### src/rtl/jtframe_dwnld_pkg.sv
// Shared types and constants for the download write scheduler.
// FIFO entries are packed as {word address, 16-bit data, 2-bit active-low mask}.
package jtframe_dwnld_pkg;

    typedef enum logic {
        StIdle  = 1'b0,
        StIssue = 1'b1
    } state_e;

    localparam logic [1:0] MASK_LO = 2'b10;
    localparam logic [1:0] MASK_HI = 2'b01;
    localparam logic [1:0] MASK_W  = 2'b00;

    localparam int unsigned ENTRY_DATA_W = 16;
    localparam int unsigned ENTRY_MASK_W = 2;

    function automatic int unsigned entry_w(input int unsigned addr_w);
        return addr_w + ENTRY_DATA_W + ENTRY_MASK_W;
    endfunction

endpackage

### src/rtl/jtframe_dwnld_fifo.sv
// Small first-word fall-through FIFO. Also exposes the entry behind the head so the
// issue logic can chain writes without a bubble.
module jtframe_dwnld_fifo #(
    parameter int unsigned AW = 2,
    parameter int unsigned DW = 40
) (
    input  logic          clk_rom,
    input  logic          rst_n,
    input  logic          push,
    input  logic          pop,
    input  logic [DW-1:0] din,
    output logic [DW-1:0] dout,
    output logic [DW-1:0] dout_nxt,
    output logic          full,
    output logic          empty,
    output logic          multi
);

    localparam int unsigned Depth = 2**AW;

    logic [DW-1:0] mem_q [Depth];
    logic [AW:0]   wr_ptr_q, wr_ptr_d, rd_ptr_q, rd_ptr_d;
    logic [AW:0]   count;
    logic [AW-1:0] rd_nxt;
    logic          do_push, do_pop;

    assign count    = wr_ptr_q - rd_ptr_q;
    assign empty    = (wr_ptr_q == rd_ptr_q);
    assign full     = (wr_ptr_q[AW] != rd_ptr_q[AW]) && (wr_ptr_q[AW-1:0] == rd_ptr_q[AW-1:0]);
    assign multi    = (count > {{AW{1'b0}}, 1'b1});
    assign do_pop   = pop & ~empty;
    // A pop frees the head slot in the same cycle, so a full FIFO may still accept
    assign do_push  = push & (~full | do_pop);
    assign rd_nxt   = rd_ptr_q[AW-1:0] + 1'b1;
    assign dout     = mem_q[rd_ptr_q[AW-1:0]];
    assign dout_nxt = mem_q[rd_nxt];

    // Pointer advance
    always_comb begin
        wr_ptr_d = wr_ptr_q;
        rd_ptr_d = rd_ptr_q;
        if (do_push) wr_ptr_d = wr_ptr_q + 1'b1;
        if (do_pop)  rd_ptr_d = rd_ptr_q + 1'b1;
    end

    // Pointer registers; reset empties the FIFO
    always_ff @(posedge clk_rom or negedge rst_n) begin
        if (!rst_n) begin
            wr_ptr_q <= '0;
            rd_ptr_q <= '0;
        end else begin
            wr_ptr_q <= wr_ptr_d;
            rd_ptr_q <= rd_ptr_d;
        end
    end

    // Storage, no reset needed since the pointers define validity
    always_ff @(posedge clk_rom) begin
        if (do_push) mem_q[wr_ptr_q[AW-1:0]] <= din;
    end

endmodule

### src/rtl/jtframe_dwnld_sched.sv
// Download write scheduler: ioctl byte writes -> cheat RAM or queued 16-bit SDRAM writes.
// Optional byte pairing into full-word writes is enabled with JTFRAME_DWNLD_PACK_EN.
module jtframe_dwnld_sched
    import jtframe_dwnld_pkg::*;
#(
    parameter int unsigned FIFO_AW    = 2,
    parameter int unsigned SDRAM_AW   = 22,
    parameter int unsigned NVRAM_BASE = 32'h003F_0000
) (
    input  logic                clk_rom,
    input  logic                rst_n,
    input  logic                downloading,
    input  logic [24:0]         ioctl_addr,
    input  logic [7:0]          ioctl_dout,
    input  logic                ioctl_wr,
    input  logic                ioctl_ram,
    input  logic                ioctl_cheat,
    output logic [SDRAM_AW-1:0] prog_addr,
    output logic [15:0]         prog_data,
    output logic [1:0]          prog_mask,
    output logic                prog_we,
    input  logic                prog_rdy,
    output logic [7:0]          cheat_addr,
    output logic [7:0]          cheat_data,
    output logic                cheat_we,
    output logic                busy,
    output logic                overflow,
    output logic                dwnld_done
);

    localparam int unsigned EntryW = entry_w(SDRAM_AW);
    localparam logic [SDRAM_AW-1:0] NvBase = SDRAM_AW'(NVRAM_BASE);

    function automatic logic [SDRAM_AW-1:0] word_addr(input logic [24:0] a, input logic ram);
        logic [SDRAM_AW-1:0] w;
        w = a[SDRAM_AW:1];
        return ram ? w + NvBase : w;
    endfunction

    logic              nb;
    logic              push_vld, lost, pend_any, drop, pop;
    logic [EntryW-1:0] push_ent, head, head_nxt;
    logic              fifo_full, fifo_empty, fifo_multi;
    logic              unused_addr;

    assign nb          = ioctl_wr & ~ioctl_cheat;
    assign unused_addr = ^ioctl_addr;

`ifdef JTFRAME_DWNLD_PACK_EN
    logic              pend_valid_q, pend_valid_d, pend_ram_q, pend_ram_d;
    logic [24:0]       pend_addr_q, pend_addr_d;
    logic [7:0]        pend_data_q, pend_data_d;
    logic              hold_valid_q, hold_valid_d;
    logic [EntryW-1:0] hold_q, hold_d, flush_ent, new_ent;
    logic              flush_vld, new_vld, match;

    assign match = pend_valid_q && (ioctl_addr == {pend_addr_q[24:1], 1'b1})
                   && (ioctl_ram == pend_ram_q);
    assign flush_ent = {word_addr(pend_addr_q, pend_ram_q), {2{pend_data_q}}, MASK_LO};
    assign pend_any  = pend_valid_q | hold_valid_q;

    // Pair an odd byte with its pending even partner, otherwise flush the pending byte
    always_comb begin
        pend_valid_d = pend_valid_q;
        pend_addr_d  = pend_addr_q;
        pend_data_d  = pend_data_q;
        pend_ram_d   = pend_ram_q;
        flush_vld    = 1'b0;
        new_vld      = 1'b0;
        new_ent      = {word_addr(ioctl_addr, ioctl_ram), ioctl_dout, pend_data_q, MASK_W};
        if (nb) begin
            if (match) begin
                new_vld      = 1'b1;
                pend_valid_d = 1'b0;
            end else begin
                flush_vld = pend_valid_q;
                if (!ioctl_addr[0]) begin
                    pend_valid_d = 1'b1;
                    pend_addr_d  = ioctl_addr;
                    pend_data_d  = ioctl_dout;
                    pend_ram_d   = ioctl_ram;
                end else begin
                    new_vld      = 1'b1;
                    pend_valid_d = 1'b0;
                    new_ent      = {word_addr(ioctl_addr, ioctl_ram), {2{ioctl_dout}}, MASK_HI};
                end
            end
        end else if (pend_valid_q && !downloading) begin
            flush_vld    = 1'b1;
            pend_valid_d = 1'b0;
        end
    end

    // One FIFO push per cycle: hold first, then flush, then the new byte; the loser waits
    always_comb begin
        push_vld     = hold_valid_q | flush_vld | new_vld;
        push_ent     = hold_valid_q ? hold_q : (flush_vld ? flush_ent : new_ent);
        hold_valid_d = hold_valid_q ? (flush_vld | new_vld) : (flush_vld & new_vld);
        hold_d       = (hold_valid_q && flush_vld) ? flush_ent : new_ent;
        lost         = hold_valid_q & flush_vld & new_vld;
    end

    // Pending byte and hold registers
    always_ff @(posedge clk_rom or negedge rst_n) begin
        if (!rst_n) begin
            pend_valid_q <= 1'b0;
            pend_addr_q  <= '0;
            pend_data_q  <= '0;
            pend_ram_q   <= 1'b0;
            hold_valid_q <= 1'b0;
            hold_q       <= '0;
        end else begin
            pend_valid_q <= pend_valid_d;
            pend_addr_q  <= pend_addr_d;
            pend_data_q  <= pend_data_d;
            pend_ram_q   <= pend_ram_d;
            hold_valid_q <= hold_valid_d;
            hold_q       <= hold_d;
        end
    end
`else
    assign pend_any = 1'b0;
    assign lost     = 1'b0;
    assign push_vld = nb;
    assign push_ent = {word_addr(ioctl_addr, ioctl_ram), {2{ioctl_dout}},
                       ioctl_addr[0] ? MASK_HI : MASK_LO};
`endif

    jtframe_dwnld_fifo #(
        .AW (FIFO_AW),
        .DW (EntryW)
    ) u_fifo (
        .clk_rom  (clk_rom),
        .rst_n    (rst_n),
        .push     (push_vld),
        .pop      (pop),
        .din      (push_ent),
        .dout     (head),
        .dout_nxt (head_nxt),
        .full     (fifo_full),
        .empty    (fifo_empty),
        .multi    (fifo_multi)
    );

    state_e              state_q, state_d;
    logic [SDRAM_AW-1:0] prog_addr_q, prog_addr_d;
    logic [15:0]         prog_data_q, prog_data_d;
    logic [1:0]          prog_mask_q, prog_mask_d;
    logic                prog_we_q, prog_we_d;
    logic                ovf_q, ovf_d, dl_q, busy_q, done_q, done_d;
    logic [7:0]          cheat_addr_q, cheat_data_q;
    logic                cheat_we_q;

    assign drop   = (push_vld & fifo_full & ~pop) | lost;
    assign busy   = downloading | ~fifo_empty | prog_we_q | pend_any;
    assign ovf_d  = (ovf_q & ~(downloading & ~dl_q)) | drop;
    assign done_d = ~downloading & fifo_empty & (state_q == StIdle) & ~pend_any & busy_q;

    // Issue FSM: the head stays queued until acknowledged, then the next one is chained
    always_comb begin
        state_d     = state_q;
        prog_addr_d = prog_addr_q;
        prog_data_d = prog_data_q;
        prog_mask_d = prog_mask_q;
        prog_we_d   = prog_we_q;
        pop         = 1'b0;
        case (state_q)
            StIdle: begin
                if (!fifo_empty) begin
                    {prog_addr_d, prog_data_d, prog_mask_d} = head;
                    prog_we_d = 1'b1;
                    state_d   = StIssue;
                end
            end
            StIssue: begin
                if (prog_rdy) begin
                    pop = 1'b1;
                    if (fifo_multi) begin
                        {prog_addr_d, prog_data_d, prog_mask_d} = head_nxt;
                    end else begin
                        prog_we_d = 1'b0;
                        state_d   = StIdle;
                    end
                end
            end
            default: state_d = StIdle;
        endcase
    end

    // Output, status and cheat registers
    always_ff @(posedge clk_rom or negedge rst_n) begin
        if (!rst_n) begin
            state_q      <= StIdle;
            prog_addr_q  <= '0;
            prog_data_q  <= '0;
            prog_mask_q  <= '0;
            prog_we_q    <= 1'b0;
            ovf_q        <= 1'b0;
            dl_q         <= 1'b0;
            busy_q       <= 1'b0;
            done_q       <= 1'b0;
            cheat_addr_q <= '0;
            cheat_data_q <= '0;
            cheat_we_q   <= 1'b0;
        end else begin
            state_q      <= state_d;
            prog_addr_q  <= prog_addr_d;
            prog_data_q  <= prog_data_d;
            prog_mask_q  <= prog_mask_d;
            prog_we_q    <= prog_we_d;
            ovf_q        <= ovf_d;
            dl_q         <= downloading;
            busy_q       <= busy;
            done_q       <= done_d;
            cheat_we_q   <= ioctl_wr & ioctl_cheat;
            if (ioctl_wr && ioctl_cheat) begin
                cheat_addr_q <= ioctl_addr[7:0];
                cheat_data_q <= ioctl_dout;
            end
        end
    end

    assign prog_addr  = prog_addr_q;
    assign prog_data  = prog_data_q;
    assign prog_mask  = prog_mask_q;
    assign prog_we    = prog_we_q;
    assign overflow   = ovf_q;
    assign dwnld_done = done_q;
    assign cheat_addr = cheat_addr_q;
    assign cheat_data = cheat_data_q;
    assign cheat_we   = cheat_we_q;

endmodule

### config.mk
export PLATFORM = asap7
export DESIGN_NAME = jtframe_dwnld_sched
export DESIGN_NICKNAME = d
export VERILOG_FILES = /design/src/rtl/jtframe_dwnld_pkg.sv /design/src/rtl/jtframe_dwnld_fifo.sv /design/src/rtl/jtframe_dwnld_sched.sv
export SDC_FILE = /design/constraint.sdc
export NUM_CORES = 1
export LEC_CHECK = 0
export CORE_ASPECT_RATIO = 1.1
export CORE_MARGIN = 1.5
export CORE_UTILIZATION = 57
export CORNER = BC
export DETAILED_ROUTE_END_ITERATION = 8
export DONT_BUFFER_PORTS = 1
export HOLD_SLACK_MARGIN = 8.0
export PLACE_DENSITY = 0.76
export SLEW_MARGIN = 20
export SYNTH_ARGS = -nofsm -noshare
export SYNTH_HDL_FRONTEND = slang
export SYNTH_SLANG_ARGS = --single-unit
### constraint.sdc
# times in ps, capacitances in fF
create_clock -name clk_rom -period 221 [get_ports clk_rom]
set_clock_uncertainty 15 [all_clocks]
set_input_delay 44.2 -clock clk_rom [delete_from_list [all_inputs] [get_ports clk_rom]]
set_output_delay 44.2 -clock clk_rom [all_outputs]
set_load 0.5 [all_outputs]
==> results of run 1 <==
-- logic make-up (layout without fill, tap and decap cells) --
group | Yosys count | count (layout)
buffers and inverters | 214 | 429
xor gates and xnor gates | 14 | 15
AOI/OAI and AO/OA | 404 | 406
other | 1 | 61
and+or+nand+nor | 264 | 264
DFF | 189 | 189
-- area by class of cell --
type	count	share of cell area (%)
clock buffers	17	1.84
clock inverters	15	1.76
inverters	112	2.71
multi-input cells	685	41.4
flip-flops and latches	189	33.1
well taps	122	1.95
tie cells	61	1.46
repair buffers	285	15.7
-- sequential cells by signal (all words and copies together) (netlist names), 2 cells and up --
register	cells
u_fifo.mem_q	128
prog_data	8
u_fifo.rd_ptr_q	3
cheat_addr	8
prog_mask	2
prog_addr	22
cheat_data	8
u_fifo.wr_ptr_q	3
-- stage by stage --
stage / std cells / TNS, ps
floorplan: 1146 / 0
global placement: 1232 / -1.14
detailed placement: 1232 / -2.12
CTS: 1424 / -163
global route: 1486 / -2718
finish: 1486 / -2050
-- power by group --
group | total [mW] | switching (mW) | internal [mW]
sequential | 2.85 | 0.541 | 2.31
combinational | 4.87 | 2.14 | 2.73
clock | 1.07 | 0.580 | 0.491
-- per-layer routing --
metal	up-vias	track usage, %	wire (µm)
M1	4181	-	-
M2	6141	25.7	1230
M3	789	19.5	1650
M4	69	2.92	476
M5	0	1.97	68
M6	0	0	0
M7	-	0	0
-- synth_stat cells (9+ instances only) --
cell | number | area, µm²
OA21x2 | 126 | 12.9
INVx1 | 110 | 4.81
AO222x2 | 14 | 2.45
BUFx3 | 20 | 1.75
DFFHQNx1 | 128 | 37.3
AO221x1 | 42 | 6.12
BUFx2 | 79 | 5.76
NOR2x1 | 56 | 4.90
OA211x2 | 61 | 7.12
AND2x2 | 27 | 2.36
XNOR2x2 | 9 | 1.44
DFFASRHQNx1 | 61 | 23.1
OA222x2 | 14 | 2.45
OAI21x1 | 24 | 2.80
AO21x1 | 106 | 9.27
NAND2x1 | 169 | 14.8
-- cell usage in the layout, fill, tap and decap left out, drive strengths merged, types with 42 or more instances in the layout --
cell type,instances
AO221,42
DFFASRHQN,61
AO21,106
DFFHQN,128
NAND2,169
OA211,61
BUF,302
NOR2,56
OA21,126
INV,120
TIEHI,61
-- worst max-delay path, delay by kind of cell, from the launching register on --
kind / cells / cell delay, ps
and+or+nand+nor: 2 / 31
buffers and inverters: 1 / 15
xor gates and xnor gates: 1 / 28
DFF: 1 / 56
-- worst paths after layout --
path | start | endpoint | slack [ps] | depth (start not counted)
worst max register to register | u_fifo.rd_ptr_q[0] | u_fifo.mem_q[0][38] | -23 | 8
worst min-delay path | rst_n | cheat_we | 10 | 5
min in group clk_rom | ioctl_addr[22] | u_fifo.mem_q[0][39] | 10 | 4
max in group asynchronous | rst_n | prog_addr[16] | 124 | 6
worst max-delay path | u_fifo.rd_ptr_q[0] | busy | -34 | 4
worst min register to register | u_fifo.mem_q[2][1] | u_fifo.mem_q[2][1] | 23 | 1
-- repair_timing --
action	4_1_cts	5_1_grt
hold buffers	144	6
gates resized for setup	21	126
setup buffers	13	31
gates cloned	3	24
pin swaps	15	22
setup endpoints to repair	25	149
endpoints found under the hold margin	217	40
==> qor.csv, run 1 <==
stage,metric,value,unit
clock_tree,Clock Sinks,189,
sta,fmax,3920,MHz
synth,simple-gate share of the synthesized area,16.1,%
floorplan,die extent in y,19.7,µm
clock_tree,Max clock buf depth,2,
critical_path,critical path class,reg -> out,
sta,PnR worst setup slack,-34.3,ps
outcome,outcome,"complete, but fails checks",
layout,"Non-Filler Cell Area, Final",183,µm²
layout,number of fillers in the final layout,1100,
grt,pin count of the biggest net entering global routing,62,
job,Max Cap Viol,0,
floorplan,initial cell density of the core,57.9,%
sta,Least-Margin Pin Slew,101,ps
floorplan,floorplan die width,18.2,µm
power,power per cell area,48100,nW/µm²
clock_tree,source-to-sink clock delay at the later pin of the worst-skew pair,66,ps
grt,global-route wire length before repair,4750,µm
placement,routability congestion estimate,0.564,
layout,number of nets in the final layout,1391,
layout,Reg area,60.4,µm²
power,worst IR drop on VDD,18600,µV
floorplan,floorplan die area,359,µm²
grt,gr ovfl total,0,
routing,"antenna viol nets, final",0,
clock_tree,TritonCTS clock tree,done,
floorplan,CORE AREA,250,µm²
placement,pre-CTS WS,-0.557,ps
synth,dominant combinational cell family by area after synthesis,compound AO/OA/AOI/OAI gates,
critical_path,Worst Setup Start Kind,register,
synth,Mean Syn Cell Area,0.133,µm²
critical_path,peak per-stage delay on the critical path,56,ps
synth,most used flip-flop cell after synthesis,DFFHQNx1,
routing,DR pass1 iterations,6,
min_path,path type of the worst min-delay path,in -> async,
synth,Post-synth ARST share,32.3,%
synth,Synth cell types,33,
placement,Post-DP Area,151,µm²
power,overall power,8.79,mW
layout,area of the multi-input gates,75.7,µm²
routing,final wirelength,3430,µm
critical_path,"slowest stage cell, crit path",DFFASRHQNx1,
routing,vias after detailed routing,11200,
synth,sequential share of the synthesized area,41.8,%
floorplan,I/O pin count,101,
sta,min cycle time layout,255,ps
sta,unrepaired setup endpoints after global routing,true,
sta,final setup vio count,164,
routing,DRC errors left,0,
layout,number of diodes,0,
critical_path,Critical Path End Type,output pin,
sta,final number of hold-violating endpoints,0,
clock_tree,CTS Buf Count,17,
routing,DR iter-0 viols,298,
synth,mapped cell area,145,µm²
critical_path,"Data arrival, critical path",196,ps
synth,area share of fa/ha/maj cells after synthesis,0,%
layout,final core occ,73.1,%
layout,fraction of final layout cells sized beyond drive strength 1,47.3,%
clock_tree,CTS HTree Levels,4,
sta,max_slew headroom,68.5,%
routing,detailed-route wire length per cell,2.31,µm
critical_path,highest net fanout along the worst path,4,
placement,detailed placement HPWL,1960,µm
synth,area fraction in compound gates after synthesis,31.7,%
synth,Post-Synthesis Cells,1086,
synth,post-synthesis xor/xnor area fraction,1.57,%
synth,flop and latch count out of synthesis,189,
grt,overall track demand over capacity in global routing,10.2,%
sta,Final Max Tran Viols,0,
layout,area growth from synthesis to final layout,26.1,%
clock_tree,cell chosen for the clock root,BUFx4,
placement,total of buffers placed on input and output ports,0,
critical_path,"critical path, cell by cell",XNOR2x2 -> NAND3x1 -> BUFx3 -> OR3x1,
floorplan,count of standard-cell rows,61,
power,reported leakage power,114,nW
critical_path,critical path data required time,162,ps
routing,mean number of vias per cell,7.52,
sta,worst hold slack across all endpoints,10.4,ps
sta,portion of the clock cycle consumed by the worst path in the final layout,116,%
synth,Yosys Warn Count,1,
outcome,failing checks,negative setup slack,
grt,number of global-route vias before repair,9273,
clock_tree,clock transition at the registers of the reported paths,18,ps
No activity file was read; power rests on OpenSTA's default activity.
==> run 2, diff against run 1 <==
CORE_UTILIZATION = 59   (was 57)
CTS_BUF_LIST = BUFx8_ASAP7_75t_R   (was default)
PLACE_DENSITY = 0.78   (was 0.76)
==> qor.csv, run 2 (same netlist as run 1, synthesis figures left out) <==
stage,metric,value,unit,change
power,reported leakage power,102,nW,-10%
outcome,outcome,"complete, but fails checks",,
critical_path,highest net fanout along the worst path,13,,+9
clock_tree,cell chosen for the clock root,BUFx8,,
sta,unrepaired setup endpoints after global routing,true,,
clock_tree,CTS HTree Levels,4,,unchanged
sta,PnR worst setup slack,-9.13,ps,+25.2 ps
critical_path,"Data arrival, critical path",250,ps,+53 ps
critical_path,Worst Setup Start Kind,register,,
layout,max reg flops,128,,unchanged
sta,final setup vio count,108,,-34%
min_path,path type of the worst min-delay path,in -> reg,,
clock_tree,CTS Buf Count,17,,unchanged
grt,pin count of the biggest net entering global routing,62,,unchanged
routing,detailed-route wire length per cell,2.28,µm,-1.1%
critical_path,critical path class,reg -> reg,,
critical_path,Critical Path End Type,register,,
sta,final number of hold-violating endpoints,0,,unchanged
sta,max_slew headroom,28.8,%,-40 points
placement,detailed placement HPWL,2000,µm,+2.5%
routing,final wirelength,3210,µm,-6.4%
clock_tree,source-to-sink clock delay at the later pin of the worst-skew pair,49,ps,-17 ps
grt,number of global-route vias before repair,9088,,-2.0%
layout,area growth from synthesis to final layout,18.0,%,
routing,DR iter-0 viols,362,,+21%
routing,"antenna viol nets, final",0,,unchanged
routing,DR pass1 iterations,5,,-1
sta,min cycle time layout,230,ps,-25.2 ps
floorplan,die extent in y,19.4,µm,-1.4%
outcome,failing checks,negative setup slack,,
clock_tree,clock transition at the registers of the reported paths,15,ps,-3 ps
layout,fraction of final layout cells sized beyond drive strength 1,42.1,%,-5.2 points
layout,"most common cell after layout, fill and taps aside",NAND2x1,,
layout,final core occ,70.8,%,-2.3 points
grt,gr ovfl total,0,,unchanged
layout,area of the multi-input gates,74.2,µm²,-1.9%
clock_tree,Clock Sinks,189,,unchanged
floorplan,count of standard-cell rows,60,,-1.6%
job,Max Cap Viol,0,,unchanged
critical_path,critical path data required time,240,ps,+79 ps
routing,DRC errors left,0,,unchanged
power,worst IR drop on VDD,17300,µV,-7.3%
routing,vias after detailed routing,10700,,-4.3%
floorplan,CORE AREA,241,µm²,-3.4%
placement,total of buffers placed on input and output ports,0,,unchanged
layout,highest-count cells in the layout ignoring fill and taps,"144 x NAND2x1, 128 x DFFHQNx1, 126 x OA21x2, 112 x INVx1, 106 x AO21x1",,
sta,Least-Margin Pin Slew,228,ps,+127 ps
layout,number of fillers in the final layout,1164,,+5.8%
sta,Final Max Tran Viols,0,,unchanged
layout,number of diodes,0,,unchanged
layout,number of nets in the final layout,1313,,-5.6%
clock_tree,Max clock buf depth,2,,unchanged
floorplan,initial cell density of the core,60.0,%,+2.0 points
floorplan,floorplan die area,348,µm²,-2.8%
placement,number of placed instances with taps included,1237,,+0.41%
floorplan,I/O pin count,101,,unchanged
sta,fmax,4350,MHz,+11%
floorplan,floorplan die width,17.9,µm,-1.4%
grt,global-route wire length before repair,4680,µm,-1.6%
routing,mean number of vias per cell,7.61,,+1.1%
sta,portion of the clock cycle consumed by the worst path in the final layout,104,%,-11 points
layout,final non-filler cell total,1406,,-5.4%
grt,overall track demand over capacity in global routing,10.1,%,-0.087 points
layout,Reg area,60.4,µm²,unchanged
clock_tree,TritonCTS clock tree,done,,
power,power per cell area,49100,nW/µm²,+2.0%
placement,routability congestion estimate,0.564,,+0.11%
[run 2: cell count changes in the layout (fill, tap and decap cells not counted), moves of 4 or more]
cell          before  now
BUFx10            17    1
INVx4              0    4
BUFx4f             5    1
BUFx2            151   90
BUFx3             59   63
NOR2x2             3   11
BUFx12f           12    7
BUFx8              0   19
CKINVDCx5p33       4    0
NOR2x1            53   45
BUFx6f            54   43
NAND2x2           55   25
NAND2x1          114  144
[run 2: per-layer routing]
layer,up-vias,part of all wire (%),GRT usage [%],wire [µm]
M1,4021,-,-,-
M2,5819,37,25.8,1180
M3,786,48,19.5,1540
M4,68,14,2.58,436
M5,0,1.6,1.70,52
M6,0,0,0,0
M7,-,0,0,0
[run 2: per-stage QoR]
step           total power, mW  instance area, µm²  setup WS, ps  hold WS [ps]  setup TNS, ps
2_1_floorplan             6.45                 147         0.130          12.3              0
3_3_place_gp              6.93                 152         -5.91          19.6           -151
3_5_place_dp              6.98                 152         -5.41          19.6           -111
4_1_cts                   8.04                 164         -9.45          8.04          -97.2
5_1_grt                   8.64                 171         -15.4          8.13           -977
6_report                  8.39                 171         -9.13          9.67           -287
[run 2: final timing paths]
kind / end / cells past startpoint / slack (ps) / start
max: prog_addr[6] / 7 / -9 / state_q
min: u_fifo.mem_q[0][35] / 3 / 10 / ioctl_addr[17]
max reg2reg: prog_addr[6] / 7 / -9 / state_q
min reg2reg: u_fifo.mem_q[2][1] / 1 / 22 / u_fifo.mem_q[2][1]
max in group asynchronous: prog_data[8] / 1 / 122 / rst_n
min in group asynchronous: cheat_data[4] / 1 / 15 / rst_n
[run 2: final cells by class]
cell class | count | share of cell area [%]
multi-input combinational | 684 | 43.4
inverter | 112 | 2.91
clock inverter | 13 | 0.563
timing repair buffer | 208 | 12.2
clock buffer | 19 | 1.95
tie | 61 | 1.56
tap | 120 | 2.05
sequential | 189 | 35.4
[run 2: power by group]
group          leakage (nW)  internal (mW)  switching, mW  total [mW]
Clock                  3.54          0.416          0.478       0.894
Combinational          72.7           2.59           2.09        4.68
Sequential             25.9           2.31          0.507        2.82
Total                   102           5.31           3.08        8.39
[run 2: critical path, cell delays in order (launching register included)]
cell and delay [ps]:
DFFASRHQNx1 56, BUFx6f 23, BUFx6f 19, AND2x2 18, AO21x1 15, OA211x2 21
AO221x1 29, OAI21x1 13
[run 2: what timing repair did]
action,in CTS,in global routing
resized for setup,4,85
cloned,3,17
setup buffers,10,19
setup endpoints to repair,38,92
hold buffers,91,1
pin swaps,4,28
endpoints found under the hold margin,213,2
==> run 3, diff against run 2 <==
PLACE_DENSITY = 0.8   (was 0.78)
==> qor.csv, run 3 (same netlist as run 1, synthesis figures left out) <==
stage,metric,value,unit,change
sta,unrepaired setup endpoints after global routing,true,,
routing,detailed-route wire length per cell,2.25,µm,-1.5%
layout,fraction of final layout cells sized beyond drive strength 1,40.5,%,-1.5 points
routing,DR iter-0 viols,223,,-38%
clock_tree,source-to-sink clock delay at the later pin of the worst-skew pair,52,ps,+3 ps
critical_path,highest net fanout along the worst path,8,,-5
sta,Final Max Tran Viols,0,,unchanged
grt,pin count of the biggest net entering global routing,62,,unchanged
clock_tree,CTS Buf Count,17,,unchanged
clock_tree,TritonCTS clock tree,done,,
placement,number of placed instances with taps included,1231,,-0.49%
routing,vias after detailed routing,10700,,+0.47%
critical_path,number of cells on the worst reg-to-reg path,8,,+1
sta,final setup vio count,95,,-12%
grt,number of global-route vias before repair,8998,,-0.99%
job,Max Cap Viol,0,,unchanged
power,power per cell area,48200,nW/µm²,-1.8%
grt,overall track demand over capacity in global routing,9.88,%,-0.25 points
routing,DR pass1 iterations,7,,+2
floorplan,floorplan die width,17.9,µm,unchanged
sta,max_slew headroom,30.5,%,+1.8 points
layout,number of diodes,0,,unchanged
clock_tree,clock transition at the registers of the reported paths,16,ps,+2 ps
routing,M2 Wirelength,1190,µm,+0.68%
routing,M3 routed wirelength,1490,µm,-2.7%
layout,"most common cell after layout, fill and taps aside",NAND2x1,,
sta,min cycle time layout,227,ps,-2.92 ps
grt,gr ovfl total,0,,unchanged
sta,Setup Total Neg Slack,-214,ps,+72.8 ps
sta,final number of hold-violating endpoints,0,,unchanged
clock_tree,cell chosen for the clock root,BUFx8,,
min_path,path type of the worst min-delay path,in -> reg,,
min_path,capture endpoint of the worst hold path,u_fifo.mem_q[2][16],,
placement,pre-CTS WS,1.72,ps,+7.13 ps
critical_path,origin of the critical flop-to-flop path,u_fifo.rd_ptr_q[2],,
outcome,failing checks,negative setup slack,,
critical_path,critical path data required time,248,ps,+8 ps
critical_path,"Data arrival, critical path",255,ps,+5 ps
critical_path,Worst Setup Start Kind,register,,
layout,number of nets in the final layout,1310,,-0.23%
sta,fmax,4400,MHz,+1.3%
clock_tree,Clock Sinks,189,,unchanged
sta,Least-Margin Pin Slew,222,ps,-5.63 ps
routing,top routing layer in use,M5,,
placement,total of buffers placed on input and output ports,0,,unchanged
layout,max reg flops,128,,unchanged
grt,global-route wire length before repair,4580,µm,-2.1%
layout,final non-filler cell total,1403,,-0.21%
critical_path,reg-to-reg critical path endpoint,u_fifo.mem_q[3][17],,
floorplan,CORE AREA,241,µm²,unchanged
routing,mean number of vias per cell,7.66,,+0.68%
routing,"antenna viol nets, final",0,,unchanged
floorplan,floorplan die area,348,µm²,unchanged
sta,PnR worst setup slack,-6.21,ps,+2.92 ps
layout,number of fillers in the final layout,1176,,+1.0%
critical_path,register-to-register setup slack,-6,ps,+3 ps
min_path,hold depth,3,,unchanged
routing,DRC errors left,0,,unchanged
floorplan,initial cell density of the core,60.0,%,unchanged
sta,portion of the clock cycle consumed by the worst path in the final layout,103,%,-1.3 points
critical_path,critical path class,reg -> reg,,
routing,final wirelength,3150,µm,-1.7%
layout,highest-count cells in the layout ignoring fill and taps,"164 x NAND2x1, 128 x DFFHQNx1, 127 x OA21x2, 115 x BUFx2, 110 x INVx1",,
power,worst IR drop on VDD,18300,µV,+5.9%
outcome,outcome,"complete, but fails checks",,
clock_tree,CTS HTree Levels,4,,unchanged
layout,area growth from synthesis to final layout,17.7,%,
placement,routability congestion estimate,0.557,,-1.3%
min_path,startpoint of the lowest-slack hold path,ioctl_dout[6],,
placement,detailed placement HPWL,1920,µm,-4.4%
floorplan,die extent in y,19.4,µm,unchanged
floorplan,I/O pin count,101,,unchanged
sta,worst hold slack across all endpoints,9.68,ps,+0.0174 ps
routing,total M4 wirelength after detailed routing,420,µm,-3.7%
floorplan,count of standard-cell rows,60,,unchanged
clock_tree,Max clock buf depth,2,,unchanged
critical_path,Critical Path End Type,register,,
power,reported leakage power,97.9,nW,-4.2%
-- run 3: per-layer routing --
layer	track usage, %	vias up
M1	-	4022
M2	24.9	5912
M3	18.6	753
M4	3.27	57
M5	1.71	0
M6	0	0
M7	0	-
-- run 3: how the worst max path moves through the flow --
stage	startpoint	end	slack [ps]	cells after the start
final	u_fifo.rd_ptr_q[2]	u_fifo.mem_q[3][17]	-6	8
after global routing	u_fifo.rd_ptr_q[2]	u_fifo.mem_q[3][23]	-8	8
after CTS	u_fifo.wr_ptr_q[1]	busy	-10	4
after detailed placement	u_fifo.rd_ptr_q[0]	u_fifo.mem_q[2][30]	2	6
after global placement	u_fifo.rd_ptr_q[0]	u_fifo.mem_q[2][13]	2	6
after floorplan	u_fifo.wr_ptr_q[2]	u_fifo.mem_q[1][12]	0.1	8
-- run 3: cell type report --
cell class	instances	area (µm²)	share of cell area, %
clock buffers	17	2.97	1.75
clock inverters	15	3.38	1.99
inverters	112	4.94	2.90
multi-input cells	687	73.5	43.1
flip-flops and latches	189	60.4	35.5
well taps	120	3.50	2.05
tie cells	61	2.67	1.57
repair buffers	202	19.0	11.2
-- run 3: stage by stage --
stage                     instance area (µm²)  util [%]  total power, mW
final                                     170      70.6             8.21
after global routing                      170      70.6             8.46
after CTS                                 166      68.7             8.00
after detailed placement                  151      62.5             6.90
after global placement                    151      62.5             6.85
after floorplan                           147         -             6.45
-- run 3: worst max-delay path: stages, from the launching register on --
cell	delay, ps
DFFASRHQNx1	47
BUFx3	18
XOR2x1	19
OA21x2	27
AOI211x1	25
BUFx6f	24
BUFx12f	19
NOR2x2	6
AO21x1	12
-- run 3: repair_timing --
action,4_1_cts,5_1_grt
hold buffers,104,4
setup buffers,7,10
gates cloned,0,16
pin swaps,13,12
resized for setup,6,38
endpoints found under the setup margin,2,104
hold endpoints to repair,213,9
-- run 3: power breakdown --
part	internal [mW]	leakage, nW	switching, mW
clock	0.412	4.02	0.558
combinational	2.40	68.0	2.04
sequential	2.31	25.9	0.489
total	5.12	97.9	3.09
